**config.mk**
```make
export PLATFORM = ihp-sg13g2
export DESIGN_NAME = freq_m_ctrl_flat
export DESIGN_NICKNAME = d
export VERILOG_FILES = /design/src/rtl/freq_m_ctrl_if.sv /design/src/rtl/freq_m_ctrl.sv /design/src/flat_wrapper.sv
export SDC_FILE = /design/constraint.sdc
export NUM_CORES = 1
export LEC_CHECK = 0
export BUFFER_PORTS_ARGS = -buffer_cell sg13g2_buf_2
export CORE_UTILIZATION = 36
export CTS_BUF_LIST = sg13g2_buf_8
export DETAILED_ROUTE_END_ITERATION = 7
export PLACE_DENSITY = 0.64
export SETUP_SLACK_MARGIN = 0.02
export SYNTH_ARGS = -nofsm -noshare
export SYNTH_HDL_FRONTEND = slang
export SYNTH_SLANG_ARGS = --single-unit
```
**constraint.sdc**
```tcl
create_clock -name clk_base -period 1.7 [get_ports clk_base]
set_input_delay 0.34 -clock clk_base [delete_from_list [all_inputs] [get_ports clk_base]]
set_output_delay 0.34 -clock clk_base [all_outputs]
set_load 0.02 [all_outputs]
```
**src/rtl/freq_m_ctrl_if.sv**
```systemverilog
// Meter-core measurement inputs and published-result handshake.
// Handshake: res_valid/res_ready follow strict valid/ready rules -- a result
// transfers on any clock edge where both are high; while res_valid is high and
// res_ready is low the res_* payload is held stable and res_valid stays high.
interface freq_m_ctrl_if;
   logic        meas_done;
   logic [31:0] meas_freq;
   logic        meas_ovf;
   logic [31:0] res_freq;
   logic [2:0]  res_del;
   logic        res_ovf;
   logic        res_valid;
   logic        res_ready;

   // Controller side: consumes measurements, produces results.
   modport master (
      input  meas_done, meas_freq, meas_ovf, res_ready,
      output res_freq, res_del, res_ovf, res_valid
   );

   // Environment side: meter core plus result consumer.
   modport slave (
      output meas_done, meas_freq, meas_ovf, res_ready,
      input  res_freq, res_del, res_ovf, res_valid
   );
endinterface

```
**src/rtl/freq_m_ctrl.sv**
```systemverilog
// Measurement scheduler and auto-ranging controller for the frequency meter.
// Picks the gate divider and reference select, discards gates disturbed by
// configuration changes, steps the range and publishes qualified results.
module freq_m_ctrl #(
   parameter int unsigned MAX_DEL  = 7,
   parameter int unsigned INIT_DEL = 0,
   parameter int unsigned SETTLE_N = 1,
   parameter logic [31:0] HI_CNT   = 32'h8000_0000,
   parameter logic [31:0] LO_CNT   = 32'd1000
) (
   input  logic        clk_base,
   input  logic        reset,
   input  logic        enable,
   input  logic        auto_en,
   input  logic [2:0]  man_del,
   input  logic        man_base,
   output logic [2:0]  time_del,
   output logic [2:0]  freq_base,
   output logic        busy,
   output logic [15:0] drop_cnt,
   output logic [1:0]  state_dbg,
   freq_m_ctrl_if.master bus
);

   typedef enum logic [1:0] {
      ST_IDLE   = 2'd0,
      ST_SETTLE = 2'd1,
      ST_WAIT   = 2'd2,
      ST_EVAL   = 2'd3
   } state_t;

   state_t      state, state_n;
   logic        base_sel;
   logic        auto_q;       // auto_en value the current config was applied with
   logic        enable_q;
   logic [1:0]  settle_cnt;
   logic [31:0] lat_freq;
   logic        lat_ovf;

   logic [2:0]  man_clamped;
   logic [2:0]  cfg_del;
   logic        cfg_chg;
   logic [31:0] raw;
   logic        go_up;
   logic        go_dn;

   logic        load_cfg, publish, del_up, del_dn, latch, settle_clr, settle_inc;

   assign man_clamped = (man_del > 3'(MAX_DEL)) ? 3'(MAX_DEL) : man_del;
   // Auto mode keeps its current range across a reference-only change; a fresh
   // start or a switch into auto restarts from INIT_DEL.
   assign cfg_del     = !auto_en ? man_clamped :
                        ((state != ST_IDLE) && auto_q) ? time_del : 3'(INIT_DEL);
   assign cfg_chg     = (man_base != base_sel) || (auto_en != auto_q) ||
                        (!auto_en && (man_clamped != time_del));

   assign raw   = lat_freq >> time_del;
   assign go_up = (lat_ovf || (raw > HI_CNT)) && auto_q && (time_del < 3'(MAX_DEL));
   assign go_dn = !go_up && (raw < LO_CNT) && auto_q && (time_del != 3'd0);

   assign freq_base = {2'b00, base_sel};
   assign busy      = (state != ST_IDLE);
   assign state_dbg = state;

   // State register.
   always_ff @(posedge clk_base) begin
      if (reset) state <= ST_IDLE;
      else       state <= state_n;
   end

   // Next-state and per-cycle control strobes; enable low and config changes
   // take priority over any pulse or evaluation in the same cycle.
   always_comb begin
      state_n    = state;
      load_cfg   = 1'b0;
      publish    = 1'b0;
      del_up     = 1'b0;
      del_dn     = 1'b0;
      latch      = 1'b0;
      settle_clr = 1'b0;
      settle_inc = 1'b0;
      if (!enable) begin
         state_n = ST_IDLE;
      end else if (state == ST_IDLE) begin
         if (!enable_q) begin
            state_n    = ST_SETTLE;
            load_cfg   = 1'b1;
            settle_clr = 1'b1;
         end
      end else if (cfg_chg) begin
         state_n    = ST_SETTLE;
         load_cfg   = 1'b1;
         settle_clr = 1'b1;
      end else begin
         case (state)
            ST_SETTLE: begin
               if (bus.meas_done) begin
                  if (settle_cnt == 2'(SETTLE_N - 1)) begin
                     state_n    = ST_WAIT;
                     settle_clr = 1'b1;
                  end else begin
                     settle_inc = 1'b1;
                  end
               end
            end
            ST_WAIT: begin
               if (bus.meas_done) begin
                  latch   = 1'b1;
                  state_n = ST_EVAL;
               end
            end
            ST_EVAL: begin
               settle_clr = 1'b1;
               if (go_up) begin
                  del_up  = 1'b1;
                  state_n = ST_SETTLE;
               end else begin
                  publish = 1'b1;
                  if (go_dn) begin
                     del_dn  = 1'b1;
                     state_n = ST_SETTLE;
                  end else begin
                     state_n = ST_WAIT;
                  end
               end
            end
            default: state_n = ST_IDLE;
         endcase
      end
   end

   // Configuration, settle counter and measurement latch.
   always_ff @(posedge clk_base) begin
      if (reset) begin
         time_del   <= 3'(INIT_DEL);
         base_sel   <= 1'b0;
         auto_q     <= 1'b0;
         enable_q   <= 1'b0;
         settle_cnt <= 2'd0;
         lat_freq   <= 32'd0;
         lat_ovf    <= 1'b0;
      end else begin
         enable_q <= enable;
         if (load_cfg) begin
            time_del <= cfg_del;
            base_sel <= man_base;
            auto_q   <= auto_en;
         end else if (del_up) begin
            time_del <= time_del + 3'd1;
         end else if (del_dn) begin
            time_del <= time_del - 3'd1;
         end
         if (settle_clr)      settle_cnt <= 2'd0;
         else if (settle_inc) settle_cnt <= settle_cnt + 2'd1;
         if (latch) begin
            lat_freq <= bus.meas_freq;
            lat_ovf  <= bus.meas_ovf;
         end
      end
   end

   // Result register with valid/ready handshake and backpressure drop counter.
   always_ff @(posedge clk_base) begin
      if (reset) begin
         bus.res_freq  <= 32'd0;
         bus.res_del   <= 3'd0;
         bus.res_ovf   <= 1'b0;
         bus.res_valid <= 1'b0;
         drop_cnt      <= 16'd0;
      end else if (publish && (!bus.res_valid || bus.res_ready)) begin
         bus.res_freq  <= lat_freq;
         bus.res_del   <= time_del;
         bus.res_ovf   <= lat_ovf;
         bus.res_valid <= 1'b1;
      end else begin
         if (publish && drop_cnt != 16'hFFFF) drop_cnt <= drop_cnt + 16'd1;
         if (bus.res_valid && bus.res_ready)   bus.res_valid <= 1'b0;
      end
   end

endmodule

```
**src/flat_wrapper.sv**
```systemverilog
// flat-port wrapper written by rule: the top's interface ports become plain ports
module freq_m_ctrl_flat 
#(
   parameter int unsigned MAX_DEL  = 7,
   parameter int unsigned INIT_DEL = 0,
   parameter int unsigned SETTLE_N = 1,
   parameter logic [31:0] HI_CNT   = 32'h8000_0000,
   parameter logic [31:0] LO_CNT   = 32'd1000
)
  (clk_base, reset, enable, auto_en, man_del, man_base, time_del, freq_base, busy, drop_cnt, state_dbg, bus_meas_done, bus_meas_freq, bus_meas_ovf, bus_res_ready, bus_res_freq, bus_res_del, bus_res_ovf, bus_res_valid);
  freq_m_ctrl_if bus_i ();
  input  logic clk_base;
  input  logic reset;
  input  logic enable;
  input  logic auto_en;
  input  logic [2:0] man_del;
  input  logic man_base;
  output logic [2:0] time_del;
  output logic [2:0] freq_base;
  output logic busy;
  output logic [15:0] drop_cnt;
  output logic [1:0] state_dbg;
  input wire logic [$bits(bus_i.meas_done)-1:0] bus_meas_done;
  input wire logic [$bits(bus_i.meas_freq)-1:0] bus_meas_freq;
  input wire logic [$bits(bus_i.meas_ovf)-1:0] bus_meas_ovf;
  input wire logic [$bits(bus_i.res_ready)-1:0] bus_res_ready;
  output wire logic [$bits(bus_i.res_freq)-1:0] bus_res_freq;
  output wire logic [$bits(bus_i.res_del)-1:0] bus_res_del;
  output wire logic [$bits(bus_i.res_ovf)-1:0] bus_res_ovf;
  output wire logic [$bits(bus_i.res_valid)-1:0] bus_res_valid;
  assign bus_i.meas_done = bus_meas_done;
  assign bus_i.meas_freq = bus_meas_freq;
  assign bus_i.meas_ovf = bus_meas_ovf;
  assign bus_i.res_ready = bus_res_ready;
  assign bus_res_freq = bus_i.res_freq;
  assign bus_res_del = bus_i.res_del;
  assign bus_res_ovf = bus_i.res_ovf;
  assign bus_res_valid = bus_i.res_valid;
  freq_m_ctrl #(.MAX_DEL(MAX_DEL), .INIT_DEL(INIT_DEL), .SETTLE_N(SETTLE_N), .HI_CNT(HI_CNT), .LO_CNT(LO_CNT)) u_core (.clk_base(clk_base), .reset(reset), .enable(enable), .auto_en(auto_en), .man_del(man_del), .man_base(man_base), .time_del(time_del), .freq_base(freq_base), .busy(busy), .drop_cnt(drop_cnt), .state_dbg(state_dbg), .bus(bus_i));
endmodule
```
# Word level (Yosys, flattened, before mapping)
# Index checks and enable logic that the tools add are counted.
totals:
  mem_count: 0
  latch_bits: 0
  ramBits: 0
  reg_bits: 96
  input_bits: 43
  romBits: 0
op_classes:
  n_shift: 1
  multipliers: 0
  bitwise: 2
  add_sub_neg: 4
  magnitude_cmp: 3
  reduce_logical: 28
  div_mod_pow: 0
  eq_ne: 12
  n_mux: 53
ops:
  columns: ["cell", "n"]
  rows:
  - ["$mux W1", 38]
  - ["$gt A32 B32 Y1 const B", 1]
  - ["$lt A32 B10 Y1 const B", 1]
  - ["$shr A32 B3 Y32", 1]
  - ["$add A16 B1 Y16 const B", 1]
  - ["$mux W2", 8]
  - ["$ne A16 B16 Y1 const B", 1]
  - ["$mux W3", 5]
  - ["$logic_and A1 B1 Y1", 10]
  - ["$ne A4 B2 Y1 const B", 2]
  - ["$pmux W2 S3", 1]
  - ["$reduce_bool A3 Y1", 2]
  - ["$eq A2 B2 Y1 const B", 2]
  - ["$logic_not A2 Y1", 2]
  - ["$logic_or A1 B1 Y1", 4]
  - ["$ne A4 B1 Y1 const B", 1]
  - ["$reduce_and A2 Y1", 2]
  - ["$reduce_and A4 Y1", 1]
  - ["$reduce_bool A2 Y1", 2]
  - ["$reduce_or A2 Y1", 2]
  - ["$add A3 B1 Y3 const B", 1]
  - ["$logic_not A1 Y1", 3]
  - ["$lt A3 B3 Y1 const B", 1]
  - ["$ne A3 B3 Y1", 1]
  - ["other kinds (8)", 10]

# Depth between registers and ports, before layout
# Gate-level depths: netlist of the first run.
logic_depth:
  depth_word: 18
  ltp_mapped: 14
  mapped_depth_nobuf: 8

# Worst setup path after synthesis of the first run
# No wires, ideal clock.
synth_timing:
  kind: "reg-to-reg"
  start: "register u_core.time_del[1]"
  end: "register u_core.drop_cnt[12]"
  period_less_slack_ps: 1877
  slack_ps: -177
  arrival_ps: 1755
  stages_incl_launch_ff: 12
  setup_ps: 122
  cell_sequence: "dfrbpq_1 > buf_16 > mux2_2 > mux4_1 > nor4_2 > and2_1 > nand4_1 > buf_4 > a21o_1 > buf_4 > nor4_1 > mux2_1"
synth_between:
  elab_chain_len: 13
  word_cells_on_any_way: 18
synth_lines:
  columns: ["element", "line", "source"]
  rows:
  - ["start: declaration", "freq_m_ctrl.sv:17", "output logic [2:0] time_del,"]
  - ["start signal: assignment", "freq_m_ctrl.sv:135", "time_del <= 3'(INIT_DEL);"]
  - ["start signal: assignment", "freq_m_ctrl.sv:145", "time_del <= cfg_del;"]
  - ["start signal: assignment", "freq_m_ctrl.sv:149", "time_del <= time_del + 3'd1;"]
  - ["$shr A32 B3 Y32", "freq_m_ctrl.sv:57", "assign raw = lat_freq >> time_del;"]
  - ["$gt A32 B32 Y1", "freq_m_ctrl.sv:58", "assign go_up = (lat_ovf || (raw > HI_CNT)) && auto_q && (time_del < 3'(MAX_DEL));"]
  - ["$logic_or A1 B1 Y1", "freq_m_ctrl.sv:58", null]
  - ["$logic_and A1 B1 Y1 (2 in a row)", "freq_m_ctrl.sv:58", null]
  - ["$mux W1", "freq_m_ctrl.sv:114", "if (go_up) begin"]
  - ["$mux W1", "freq_m_ctrl.sv:95", "case (state)"]
  - ["$mux W1 *", "freq_m_ctrl.sv:90", "end else if (cfg_chg) begin"]
  - ["$mux W1 *", "freq_m_ctrl.sv:84", "end else if (state == ST_IDLE) begin"]
  - ["$mux W1 *", "freq_m_ctrl.sv:82", "if (!enable) begin"]
  - ["$logic_and A1 B1 Y1", "freq_m_ctrl.sv:170", "end else if (publish && (!bus.res_valid || bus.res_ready)) begin"]
  - ["$not A1 Y1 (no line)", null, null]
  - ["$reduce_and A2 Y1 (no line) *", null, null]
  - ["end signal: assignment", "freq_m_ctrl.sv:176", "if (publish && drop_cnt != 16'hFFFF) drop_cnt <= drop_cnt + 16'd1;"]
  - ["end: declaration", "freq_m_ctrl.sv:20", "output logic [15:0] drop_cnt,"]
# Every way passes the cells marked *; elsewhere a longest branch is shown, timed or not.
# A chain may end at the register's enable or synchronous reset.

# Worst setup path after layout of the first run
layout_timing:
  start: "register u_core.time_del[1]"
  end: "register, netlist name u_core.bus.res_freq[12]"
layout_between:
  elab_chain_len: 11
  word_cells_on_any_way: 15
layout_lines:
  columns: ["element", "line"]
  rows:
  - ["$shr A32 B3 Y32", "freq_m_ctrl.sv:57"]
  - ["$gt A32 B32 Y1", "freq_m_ctrl.sv:58"]
  - ["$logic_or A1 B1 Y1", "freq_m_ctrl.sv:58"]
  - ["$logic_and A1 B1 Y1 (2 in a row)", "freq_m_ctrl.sv:58"]
  - ["$mux W1", "freq_m_ctrl.sv:114"]
  - ["$mux W1", "freq_m_ctrl.sv:95"]
  - ["$mux W1 *", "freq_m_ctrl.sv:90"]
  - ["$mux W1 *", "freq_m_ctrl.sv:84"]
  - ["$mux W1 *", "freq_m_ctrl.sv:82"]
  - ["$logic_and A1 B1 Y1 *", "freq_m_ctrl.sv:170"]
# Marked as above.

==> impl_metrics.csv, run 1 <==
group,metric,value,unit
run_status,violations,"fanout limit, setup timing",
place,preCtsSetupSlack,-0.1700,ns
yosys,synth_cell_types,39,
cts,clkLatencyLatePin,0.24,ns
sta,hold_viol_final,0,
floorplanning,tap_cells,0,
sta,setup_ws,-0.1438,ns
floorplanning,die-height,202.3,um
critical_path,critPathKind,"register to register",
sta,tns,-5.765,ns
route,first_pass_iters,4,
cells_and_area,nNetsFinal,1000,
grt,grt_pass1_wl,33920,um
cells_and_area,fin_area,13760,um2
floorplanning,initial_core_util,37.20,%
cts,cts_buffers,17,
yosys,synth_ff_type,"dfrbpq_1",
sta,clock_skew,0.004889,ns
yosys,ys_seq_area_share,46.70,%
yosys,yosys_warnings,1,
cells_and_area,regArea,4708,um2
sta,slew_violations,0,
cts,h-tree-depth,4,
grt,grt_pass1_vias,5268,
yosys,avgSynthCellArea,16.14,um2
route,avgRoutedWirePerCell,22.45,um
power_and_ir_drop,p_leak,909.0,nW
cts,cts_tree,"built",
floorplanning,core-area,27070,um2
place,dp_hpwl,17130,um
place,port_buffers,102,
critical_path,rr_endpoint,"u_core.bus.res_freq[12]",
route,ant_nets,0,
critical_path,r2r_cells,13,
cts,cts_root_buffer,"buf_8",
route,routed_wirelength,21750,um
floorplanning,rows,43,
floorplanning,dieArea,40910,um2
critical_path,crit_start,"u_core.time_del[1]",
sta,setup_viol,57,
sta,drv_fanout,1,
cells_and_area,final_common_cell,"buf_2",
sta,rsz0062_at_grt,"yes",
sta,tightest_slew,0.2148,ns
cts,clock-sinks,96,
cells_and_area,multi_input_area,4872,um2
critical_path,endpoint,"u_core.bus.res_freq[12]",
power_and_ir_drop,p_per_area,346.8,nW/um2
cts,clk_pin_slew,0.03,ns
cells_and_area,final_cell_mix,"buf_2 (122), buf_1 (108), tiehi (96), dfrbpq_1 (93), nand2_1 (88)",
grt,grt_usage,7.166,%
floorplanning,die_width,202.3,um
yosys,synth_seq_cells,96,
critical_path,cp.required,1.81,ns
route,drt_iter0_drc,186,
power_and_ir_drop,ir_drop,7468,uV
route,viasPerCell,5.129,
route,vias,4970,
critical_path,critical_path.startpoint_type,"register",
cells_and_area,drive_above_1_share,27.45,%
cts,hold_buffers,0,
sta,max_slew_margin,91.43,%
power_and_ir_drop,power,0.004771,W
cells_and_area,syn_to_final_growth,36.61,%
critical_path,crit_fanout,8,
sta,fin_crit_sh,108.5,%
sta,period_minus_slack,1.844,ns
critical_path,reg2reg_from,"u_core.time_del[1]",
run_status,status,"finished with violations",
place,place.gp.congestion,0.5098,
job,cap_violations,0,
critical_path,worstPathArrival,1.96,ns
cells_and_area,num_antenna_cells,0,
sta,fmax,542.4,MHz
hold_path,hold_path.class,"input port to register",
critical_path,crit_path_end_kind,"register",
grt,use_metal4,0.1403,%
grt,antenna_found_initial,0,
grt,grtUsagemetal3,11.40,%
cts,clockBufferDepth,2,
route,drc,0,
yosys,syn_area,10070,um2
place,place_area,12440,um2
grt,grt_use_metal2,17.83,%
grt,overflow,0,
floorplanning,ios,105,
yosys,synthCells,624,
grt,globalRoute.busiestLayer,"Metal2",
grt,grt_max_degree,17,
cells_and_area,n_fill_cell,1600,
critical_path,reg2reg_slack,-0.14,ns
==> cell type report <==
type | instances | share of cell area [%]
clock buffers | 17 | 2.914
clock inverters | 14 | 0.5539
inverters | 21 | 0.8308
multi-input cells | 453 | 35.41
flip-flops and latches | 96 | 34.22
tie cells | 98 | 5.169
repair buffers | 270 | 20.90
==> metal layers <==
layer / routed length, um / vias to the layer above
Metal5: 27 / -
Metal3: 9365 / 62
Metal4: 417 / 2
Metal1: - / 2762
Metal2: 11940 / 2144
==> power breakdown <==
part           internal (W)  switching [W]
combinational      0.000149       0.000167
clock              0.000755       0.000624
sequential          0.00307     0.00000956
==> cells in the mapped netlist (4+ instances only) <==
library cell | count | share of area [%]
nor2b_1 | 16 | 1.4
nand2_1 | 120 | 8.6
nand2b_1 | 41 | 3.7
a21oi_1 | 86 | 7.7
a22oi_1 | 6 | 0.65
buf_4 | 4 | 0.58
buf_2 | 4 | 0.36
nor2_1 | 37 | 2.7
inv_1 | 21 | 1.1
and2_1 | 6 | 0.54
a21o_1 | 10 | 1.3
and3_1 | 5 | 0.63
o21ai_1 | 13 | 1.2
nor4_1 | 7 | 0.76
or2_1 | 7 | 0.63
nand4_1 | 8 | 0.86
dfrbpq_1 | 96 | 47
or4_1 | 4 | 0.58
nand3_1 | 4 | 0.36
buf_1 | 29 | 2.1
and4_1 | 4 | 0.58
mux2_1 | 32 | 5.8
buf_8 | 12 | 2.8
or3_1 | 5 | 0.63
a221oi_1 | 6 | 0.86
nor3_1 | 13 | 1.2
xnor2_1 | 4 | 0.58
nor3_2 | 7 | 1.1
==> repair_timing <==
item | in CTS | in global routing
pin swaps | 32 | 19
gates cloned | 0 | 0
setup endpoints to repair | 81 | 93
gates resized for setup | 58 | 61
setup buffers | 5 | 6
hold endpoints to repair | 0 | 0
==> critical path, cell delays in order (launching register included) <==
cell      delay [ns]
dfrbpq_2        0.19
buf_8           0.09
mux2_2          0.18
mux4_1          0.22
nor4_2          0.09
and2_1          0.12
nand4_1         0.09
buf_2           0.11
a221oi_1        0.15
buf_2           0.15
buf_8           0.11
buf_8           0.08
nand2b_1        0.08
a21oi_2         0.06
==> stage by stage <==
step                      hold WS, ns  util, %  instances
after floorplan                0.2808        -        720
after global placement         0.2893    45.94        927
after detailed placement       0.2955    45.94        927
after CTS                      0.2597    49.35        963
after global routing           0.2534    50.82        969
final                          0.2766    50.82        969
==> flip-flops by register name, summed over array words and instances (netlist names) <==
register / flops
u_core.bus.res_valid: 1
u_core.state_dbg: 2
u_core.bus.res_freq: 32
u_core.bus.res_ovf: 1
u_core.settle_cnt: 2
u_core.base_sel: 1
u_core.time_del: 3
u_core.bus.res_del: 3
u_core.drop_cnt: 16
u_core.enable_q: 1
u_core.lat_ovf: 1
u_core.auto_q: 1
u_core.lat_freq: 32
==> kinds of logic after synthesis <==
group | after synthesis | synth area share, %
compound gates | 123 | 11.98
xor+xnor | 6 | 0.8647
buf+inv | 73 | 8.323
flops | 96 | 46.70
mux | 36 | 7.098
other cells | 2 | 0.1441
simple gates | 288 | 24.90
==> worst min path at each step <==
stage | cells after the start | from | slack [ns] | endpoint
2_1_floorplan | 2 | u_core.lat_freq[23] | 0.28 | u_core.lat_freq[23]
3_3_place_gp | 2 | u_core.bus.res_freq[23] | 0.29 | u_core.bus.res_freq[23]
3_5_place_dp | 2 | u_core.bus.res_freq[29] | 0.30 | u_core.bus.res_freq[29]
4_1_cts | 3 | bus_meas_freq[10] | 0.26 | u_core.lat_freq[10]
5_1_grt | 3 | bus_meas_freq[10] | 0.25 | u_core.lat_freq[10]
6_report | 3 | bus_meas_freq[29] | 0.28 | u_core.lat_freq[29]
Power figures use the tool's default switching activity.
==> run 2: changes to the inputs <==
--- a/config.mk
+++ b/config.mk
@@ -9,7 +9,7 @@
 export CORE_UTILIZATION = 36
 export CTS_BUF_LIST = sg13g2_buf_8
 export DETAILED_ROUTE_END_ITERATION = 7
-export PLACE_DENSITY = 0.64
+export PLACE_DENSITY = 0.62
 export SETUP_SLACK_MARGIN = 0.02
 export SYNTH_ARGS = -nofsm -noshare
 export SYNTH_HDL_FRONTEND = slang
==> constraint.sdc (replaced) <==
create_clock -name clk_base -period 1.8 [get_ports clk_base]
set_input_delay 0.36 -clock clk_base [delete_from_list [all_inputs] [get_ports clk_base]]
set_output_delay 0.36 -clock clk_base [all_outputs]
set_load 0.02 [all_outputs]
==> run 2 against run 1 <==
Effect of this change: the flow still finishes with violations (fanout limit, setup timing); non-clock buffer count fell by 39; highest routed layer unchanged; via count fell by 3.5%; die area did not move; worst hold slack improved by 0.021 ns; critical endpoint is now u_core.bus.res_freq[0]; critical path depth did not move.
==> impl_metrics.csv, run 2 (synthesis results as in run 1) <==
group,metric,value,unit
sta,fmax,515.2,MHz
hold_path,hold_path.class,"input port to register",
route,first_pass_iters,4,
route,vias,4796,
critical_path,worst-path-buf-inv,5,
critical_path,critical_path.startpoint_type,"register",
cells_and_area,instances_no_fill,931,
sta,period_minus_slack,1.941,ns
sta,rsz0062_at_grt,"yes",
place,port_buffers,102,
place,preCtsSetupSlack,-0.1722,ns
critical_path,cp_num_cells,13,
sta,setup_viol,55,
cts,clkLatencyLatePin,0.24,ns
route,drc,0,
floorplanning,rows,43,
floorplanning,ios,105,
sta,max_slew_margin,90.62,%
grt,grt_usage,6.935,%
power_and_ir_drop,swShare,16.48,%
critical_path,critPathSlowestCell,"mux4_1",
sta,setup_ws,-0.1411,ns
grt,antenna_found_initial,0,
grt,overflow,0,
power_and_ir_drop,p_seq_share,65.0,%
cells_and_area,num_antenna_cells,0,
job,cap_violations,0,
cts,clk_pin_slew,0.03,ns
cells_and_area,reg_top3,"u_core.bus.res_freq (32), u_core.lat_freq (32), u_core.drop_cnt (16)",
place,dp.cells,892,
sta,slew_violations,0,
critical_path,max_stage_delay,0.23,ns
power_and_ir_drop,p_leak,928.0,nW
sta,tightest_slew,0.2351,ns
power_and_ir_drop,internal_power,0.003734,W
critical_path,r2r_cells,13,
power_and_ir_drop,comb_power_share,6.2,%
sta,drv_fanout,1,
route,wl_metal3,9546,um
route,viasPerCell,5.151,
cells_and_area,nNetsFinal,961,
cells_and_area,final_common_cell,"buf_2",
cells_and_area,final_cell_mix,"buf_2 (116), nand2_1 (108), tiehi (96), dfrbpq_1 (94), buf_1 (89)",
cells_and_area,multi_input_area,4687,um2
floorplanning,tap_cells,0,
power_and_ir_drop,p_switching,0.0007371,W
cells_and_area,drive_above_1_share,21.91,%
cts,h-tree-depth,4,
cells_and_area,regArea,4707,um2
place,place.gp.congestion,0.5142,
cts,cts_root_buffer,"buf_8",
grt,grt_max_degree,17,
power_and_ir_drop,p_per_area,342.7,nW/um2
floorplanning,die-height,202.3,um
cts,cts_buffers,17,
sta,hold_viol_final,0,
floorplanning,initial_core_util,37.20,%
route,avgRoutedWirePerCell,22.47,um
critical_path,crit_start,"u_core.time_del[1]",
critical_path,cp_cell_sequence,"buf_1 > mux2_1 > mux4_1 > nor4_2 > and2_1 > nand4_1 > buf_4 > a221oi_1 > buf_4 > buf_8 > buf_1 > nand2b_1 > a21oi_1",
critical_path,worstPathArrival,2.05,ns
cts,cts_tree,"built",
critical_path,cp_top_family,"buffers and inverters",
run_status,violations,"fanout limit, setup timing",
floorplanning,die_width,202.3,um
critical_path,crit_path_end_kind,"register",
cells_and_area,n_fill_cell,1683,
sta,clock_skew,0.003459,ns
route,routed_wirelength,20920,um
place,dp_hpwl,16720,um
grt,grt_pass1_wl,33030,um
power_and_ir_drop,ir_drop,5564,uV
floorplanning,core-area,27070,um2
cts,clockBufferDepth,2,
cts,clock-sinks,96,
cells_and_area,syn_to_final_growth,29.58,%
power_and_ir_drop,p_clk_share,28.9,%
sta,fin_crit_sh,107.8,%
route,drt_iter0_drc,153,
grt,grt_pass1_vias,5108,
route,wl_metal2,11210,um
critical_path,crit_fanout,8,
critical_path,reg2reg_from,"u_core.time_del[1]",
run_status,status,"finished with violations",
route,ant_nets,0,
critical_path,cp.required,1.91,ns
route,wl_metal4,148,um
critical_path,critPathKind,"register to register",
floorplanning,dieArea,40910,um2
hold_path,hold_depth,3,
hold_path,hold_start,"bus_meas_freq[24]",
cts,hold_buffers,0,
==> run 2: cell types whose count changed in the layout (fill, tap and decap cells not counted), moves of 6 or more <==
cell / change
nand2_2: -20
buf_1: -19
buf_2: -6
buf_8: -11
a21oi_2: -17
a21oi_1: +17
nand2_1: +20
==> run 2: worst paths after layout <==
| check | endpoint | slack, ns |
|---|---|---|
| setup / recovery | u_core.bus.res_freq[0] | -0.14 |
| hold / removal | u_core.lat_freq[24] | 0.30 |
| setup reg to reg | u_core.bus.res_freq[0] | -0.14 |
| hold reg to reg | u_core.bus.res_freq[10] | 0.30 |
==> run 2: power by group through the flow <==
stage | clock [W] | combinational, W | sequential, W
final | 0.00129 | 0.000275 | 0.00291
after global routing | 0.00143 | 0.000305 | 0.00290
after CTS | 0.00133 | 0.000271 | 0.00290
after detailed placement | 0 | 0.000267 | 0.00294
after global placement | 0 | 0.000266 | 0.00293
after floorplan | 0 | 0.000183 | 0.00293
==> run 2: per-stage QoR <==
step | instance area, um2 | util, % | hold slack (ns) | power [W] | TNS [ns]
after floorplan | 10790 | - | 0.2808 | 0.003116 | 0
after global placement | 12160 | 44.90 | 0.2930 | 0.003201 | -4.145
after detailed placement | 12160 | 44.90 | 0.2975 | 0.003202 | -6.150
after CTS | 13010 | 48.05 | 0.2809 | 0.004506 | -4.368
after global routing | 13050 | 48.21 | 0.2688 | 0.004635 | -11.48
final | 13050 | 48.21 | 0.2980 | 0.004472 | -5.024
==> run 2: layer usage <==
metal	global-route usage, %	share of wire (%)
Metal2	16.78	54
Metal3	11.48	46
Metal4	0.03237	0.71
Metal5	0	0.062
==> run 2: area by class of cell <==
class                   count  share of cell area (%)
clock buffers              17                   3.072
multi-input cells         453                   35.91
inverters                  21                  0.8758
clock inverters            15                  0.6256
tie cells                  98                   5.450
flip-flops and latches     96                   36.06
repair buffers            231                   18.00
==> run 2: worst reg2reg max path: stages, from the launching register on <==
cell and delay [ns]:
dfrbpq_2 0.22, buf_1 0.09, mux2_1 0.18, mux4_1 0.23, nor4_2 0.11, and2_1 0.11, nand4_1 0.11, buf_4 0.12
a221oi_1 0.15, buf_4 0.17, buf_8 0.10, buf_1 0.09, nand2b_1 0.08, a21oi_1 0.06
==> run 2: what timing repair did <==
action,CTS,global route
cloned,0,0
pin swaps,33,6
endpoints found under the setup margin,56,75
resized for setup,39,9
setup buffers,6,2
==> run 3: changes to the inputs <==
--- a/config.mk
+++ b/config.mk
@@ -6,6 +6,7 @@
 export NUM_CORES = 1
 export LEC_CHECK = 0
 export BUFFER_PORTS_ARGS = -buffer_cell sg13g2_buf_2
+export CORE_MARGIN = 18
 export CORE_UTILIZATION = 36
 export CTS_BUF_LIST = sg13g2_buf_8
 export DETAILED_ROUTE_END_ITERATION = 7
==> run 3 against run 2 <==
Effect of this change: the flow still finishes with violations (fanout limit, setup timing); largest cell class is now multi-input combinational cells; power is 0.11% lower; setup slack better by 0.017 ns; critical path type unchanged; final area is 0.90% higher; critical path depth stayed put; via count is 0.48% higher; clock skew is 0.0015 ns higher; highest routed layer unchanged; fmax is 0.86% higher; combinational power is 2% higher; clock-buffer cell count stayed put; wire length is 0.49% higher; clock power hardly changed.
==> impl_metrics.csv, run 3 (synthesis results as in run 1) <==
group,metric,value,unit
critical_path,critPathKind,"register to register",
cells_and_area,fin_area,13170,um2
critical_path,worst-path-buf-inv,5,
cts,cts_root_buffer,"buf_8",
sta,max_slew_margin,90.19,%
cts,h-tree-depth,4,
critical_path,worstPathArrival,2.03,ns
cts,cts_buffers,17,
route,drc,0,
power_and_ir_drop,p_per_area,339.2,nW/um2
sta,fin_crit_sh,106.9,%
route,drt_iter0_drc,159,
floorplanning,rows,44,
grt,overflow,0,
critical_path,crit_path_end_kind,"register",
sta,setup_ws,-0.1245,ns
critical_path,reg2reg_from,"u_core.time_del[1]",
cts,clock-sinks,96,
critical_path,path_common_cell,"buf_2",
sta,clock_skew,0.004946,ns
sta,drv_fanout,1,
place,dp_hpwl,16560,um
floorplanning,die-height,203.3,um
route,avgRoutedWirePerCell,22.65,um
place,port_buffers,102,
floorplanning,initial_core_util,36.36,%
critical_path,critical_path.startpoint_type,"register",
route,routed_wirelength,21020,um
sta,hold_viol_final,0,
route,first_pass_iters,4,
grt,grt_pass1_vias,5015,
floorplanning,dieArea,41320,um2
place,place.gp.congestion,0.5087,
route,ant_nets,0,
critical_path,cp.required,1.91,ns
floorplanning,ios,105,
route,viasPerCell,5.193,
critical_path,critPathSlowestCell,"dfrbpq_2",
grt,grt_max_degree,17,
critical_path,cp_cell_sequence,"buf_1 > mux2_1 > mux4_1 > nor4_2 > and2_1 > nand4_1 > buf_2 > a221oi_1 > buf_2 > buf_8 > buf_2 > nand2_1 > a21oi_2",
run_status,status,"finished with violations",
job,cap_violations,0,
critical_path,max_stage_delay,0.26,ns
floorplanning,tap_cells,0,
sta,setup_viol,53,
cells_and_area,syn_to_final_growth,30.75,%
sta,fmax,519.6,MHz
grt,grt_pass1_wl,32700,um
floorplanning,core-area,27700,um2
cells_and_area,reg_top3,"u_core.bus.res_freq (32), u_core.lat_freq (32), u_core.drop_cnt (16)",
floorplanning,die_width,203.3,um
cts,clkLatencyLatePin,0.24,ns
cells_and_area,final_cell_mix,"buf_2 (127), nand2_1 (109), tiehi (96), dfrbpq_1 (93), a21oi_1 (76)",
sta,rsz0062_at_grt,"yes",
cts,clk_pin_slew,0.03,ns
power_and_ir_drop,p_leak,966.0,nW
place,preCtsSetupSlack,-0.2034,ns
hold_path,hold_path.class,"input port to register",
grt,antenna_found_initial,0,
cts,cts_tree,"built",
critical_path,cp_top_family,"buffers and inverters",
grt,grt_usage,6.896,%
power_and_ir_drop,ir_drop,25600,uV
sta,period_minus_slack,1.924,ns
cells_and_area,nNetsFinal,958,
critical_path,crit_start,"u_core.time_del[1]",
sta,slew_violations,0,
sta,tns,-4.210,ns
cells_and_area,final_common_cell,"buf_2",
run_status,violations,"fanout limit, setup timing",
cts,clockBufferDepth,2,
place,place_area,12060,um2
hold_path,hold_start,"reset",
sta,tightest_slew,0.2460,ns
cells_and_area,drive_above_1_share,24.35,%
sta,worst_hold_slack,0.2810,ns
critical_path,crit_fanout,8,
route,vias,4819,
cells_and_area,num_antenna_cells,0,
[run 3: cell count changes in the layout (fill, tap and decap cells not counted), sizes merged]
cell / change
buf: -3
[run 3: timing repair]
item / in CTS / in global routing
setup endpoints to repair: 57 / 59
pin swaps: 9 / 30
resized for setup: 23 / 54
hold buffers: 0 / 0
setup buffers: 5 / 7
[run 3: power breakdown]
| group | total [W] | internal (W) | switching (W) |
|---|---|---|---|
| combinational | 0.000280 | 0.000129 | 0.000151 |
| clock | 0.00128 | 0.000714 | 0.000563 |
| sequential | 0.00291 | 0.00290 | 0.0000125 |
| total | 0.00447 | 0.00374 | 0.000726 |
[run 3: final cells by class]
type                    count  area [um2]
fillers                  1710       14530
multi-input cells         453        4727
flip-flops and latches     96        4708
repair buffers            228        2424
tie cells                  98       711.2
clock buffers              17       401.0
inverters                  21       116.1
clock inverters            15       81.65
[run 3: per-stage QoR]
stage	instances	util [%]	total power, W
after floorplan	720	-	0.003116
after global placement	885	43.53	0.003201
after detailed placement	885	43.53	0.003203
after CTS	922	45.89	0.004501
after global routing	928	47.54	0.004624
final	928	47.54	0.004467
[run 3: layer usage]
metal | share of wire (%) | vias up | wire length, um | GRT usage [%]
Metal1 | - | 2693 | - | -
Metal2 | 54 | 2058 | 11440 | 17.61
Metal3 | 43 | 66 | 9088 | 10.72
Metal4 | 2.2 | 2 | 467 | 0.04306
Metal5 | 0.12 | - | 25 | 0
[run 3: final timing paths]
check | to | slack [ns] | depth (start not counted)
min | u_core.drop_cnt[15] | 0.28 | 2
min reg2reg | u_core.bus.res_freq[18] | 0.30 | 2
max | u_core.bus.res_freq[31] | -0.12 | 13
max reg2reg | u_core.bus.res_freq[31] | -0.12 | 13
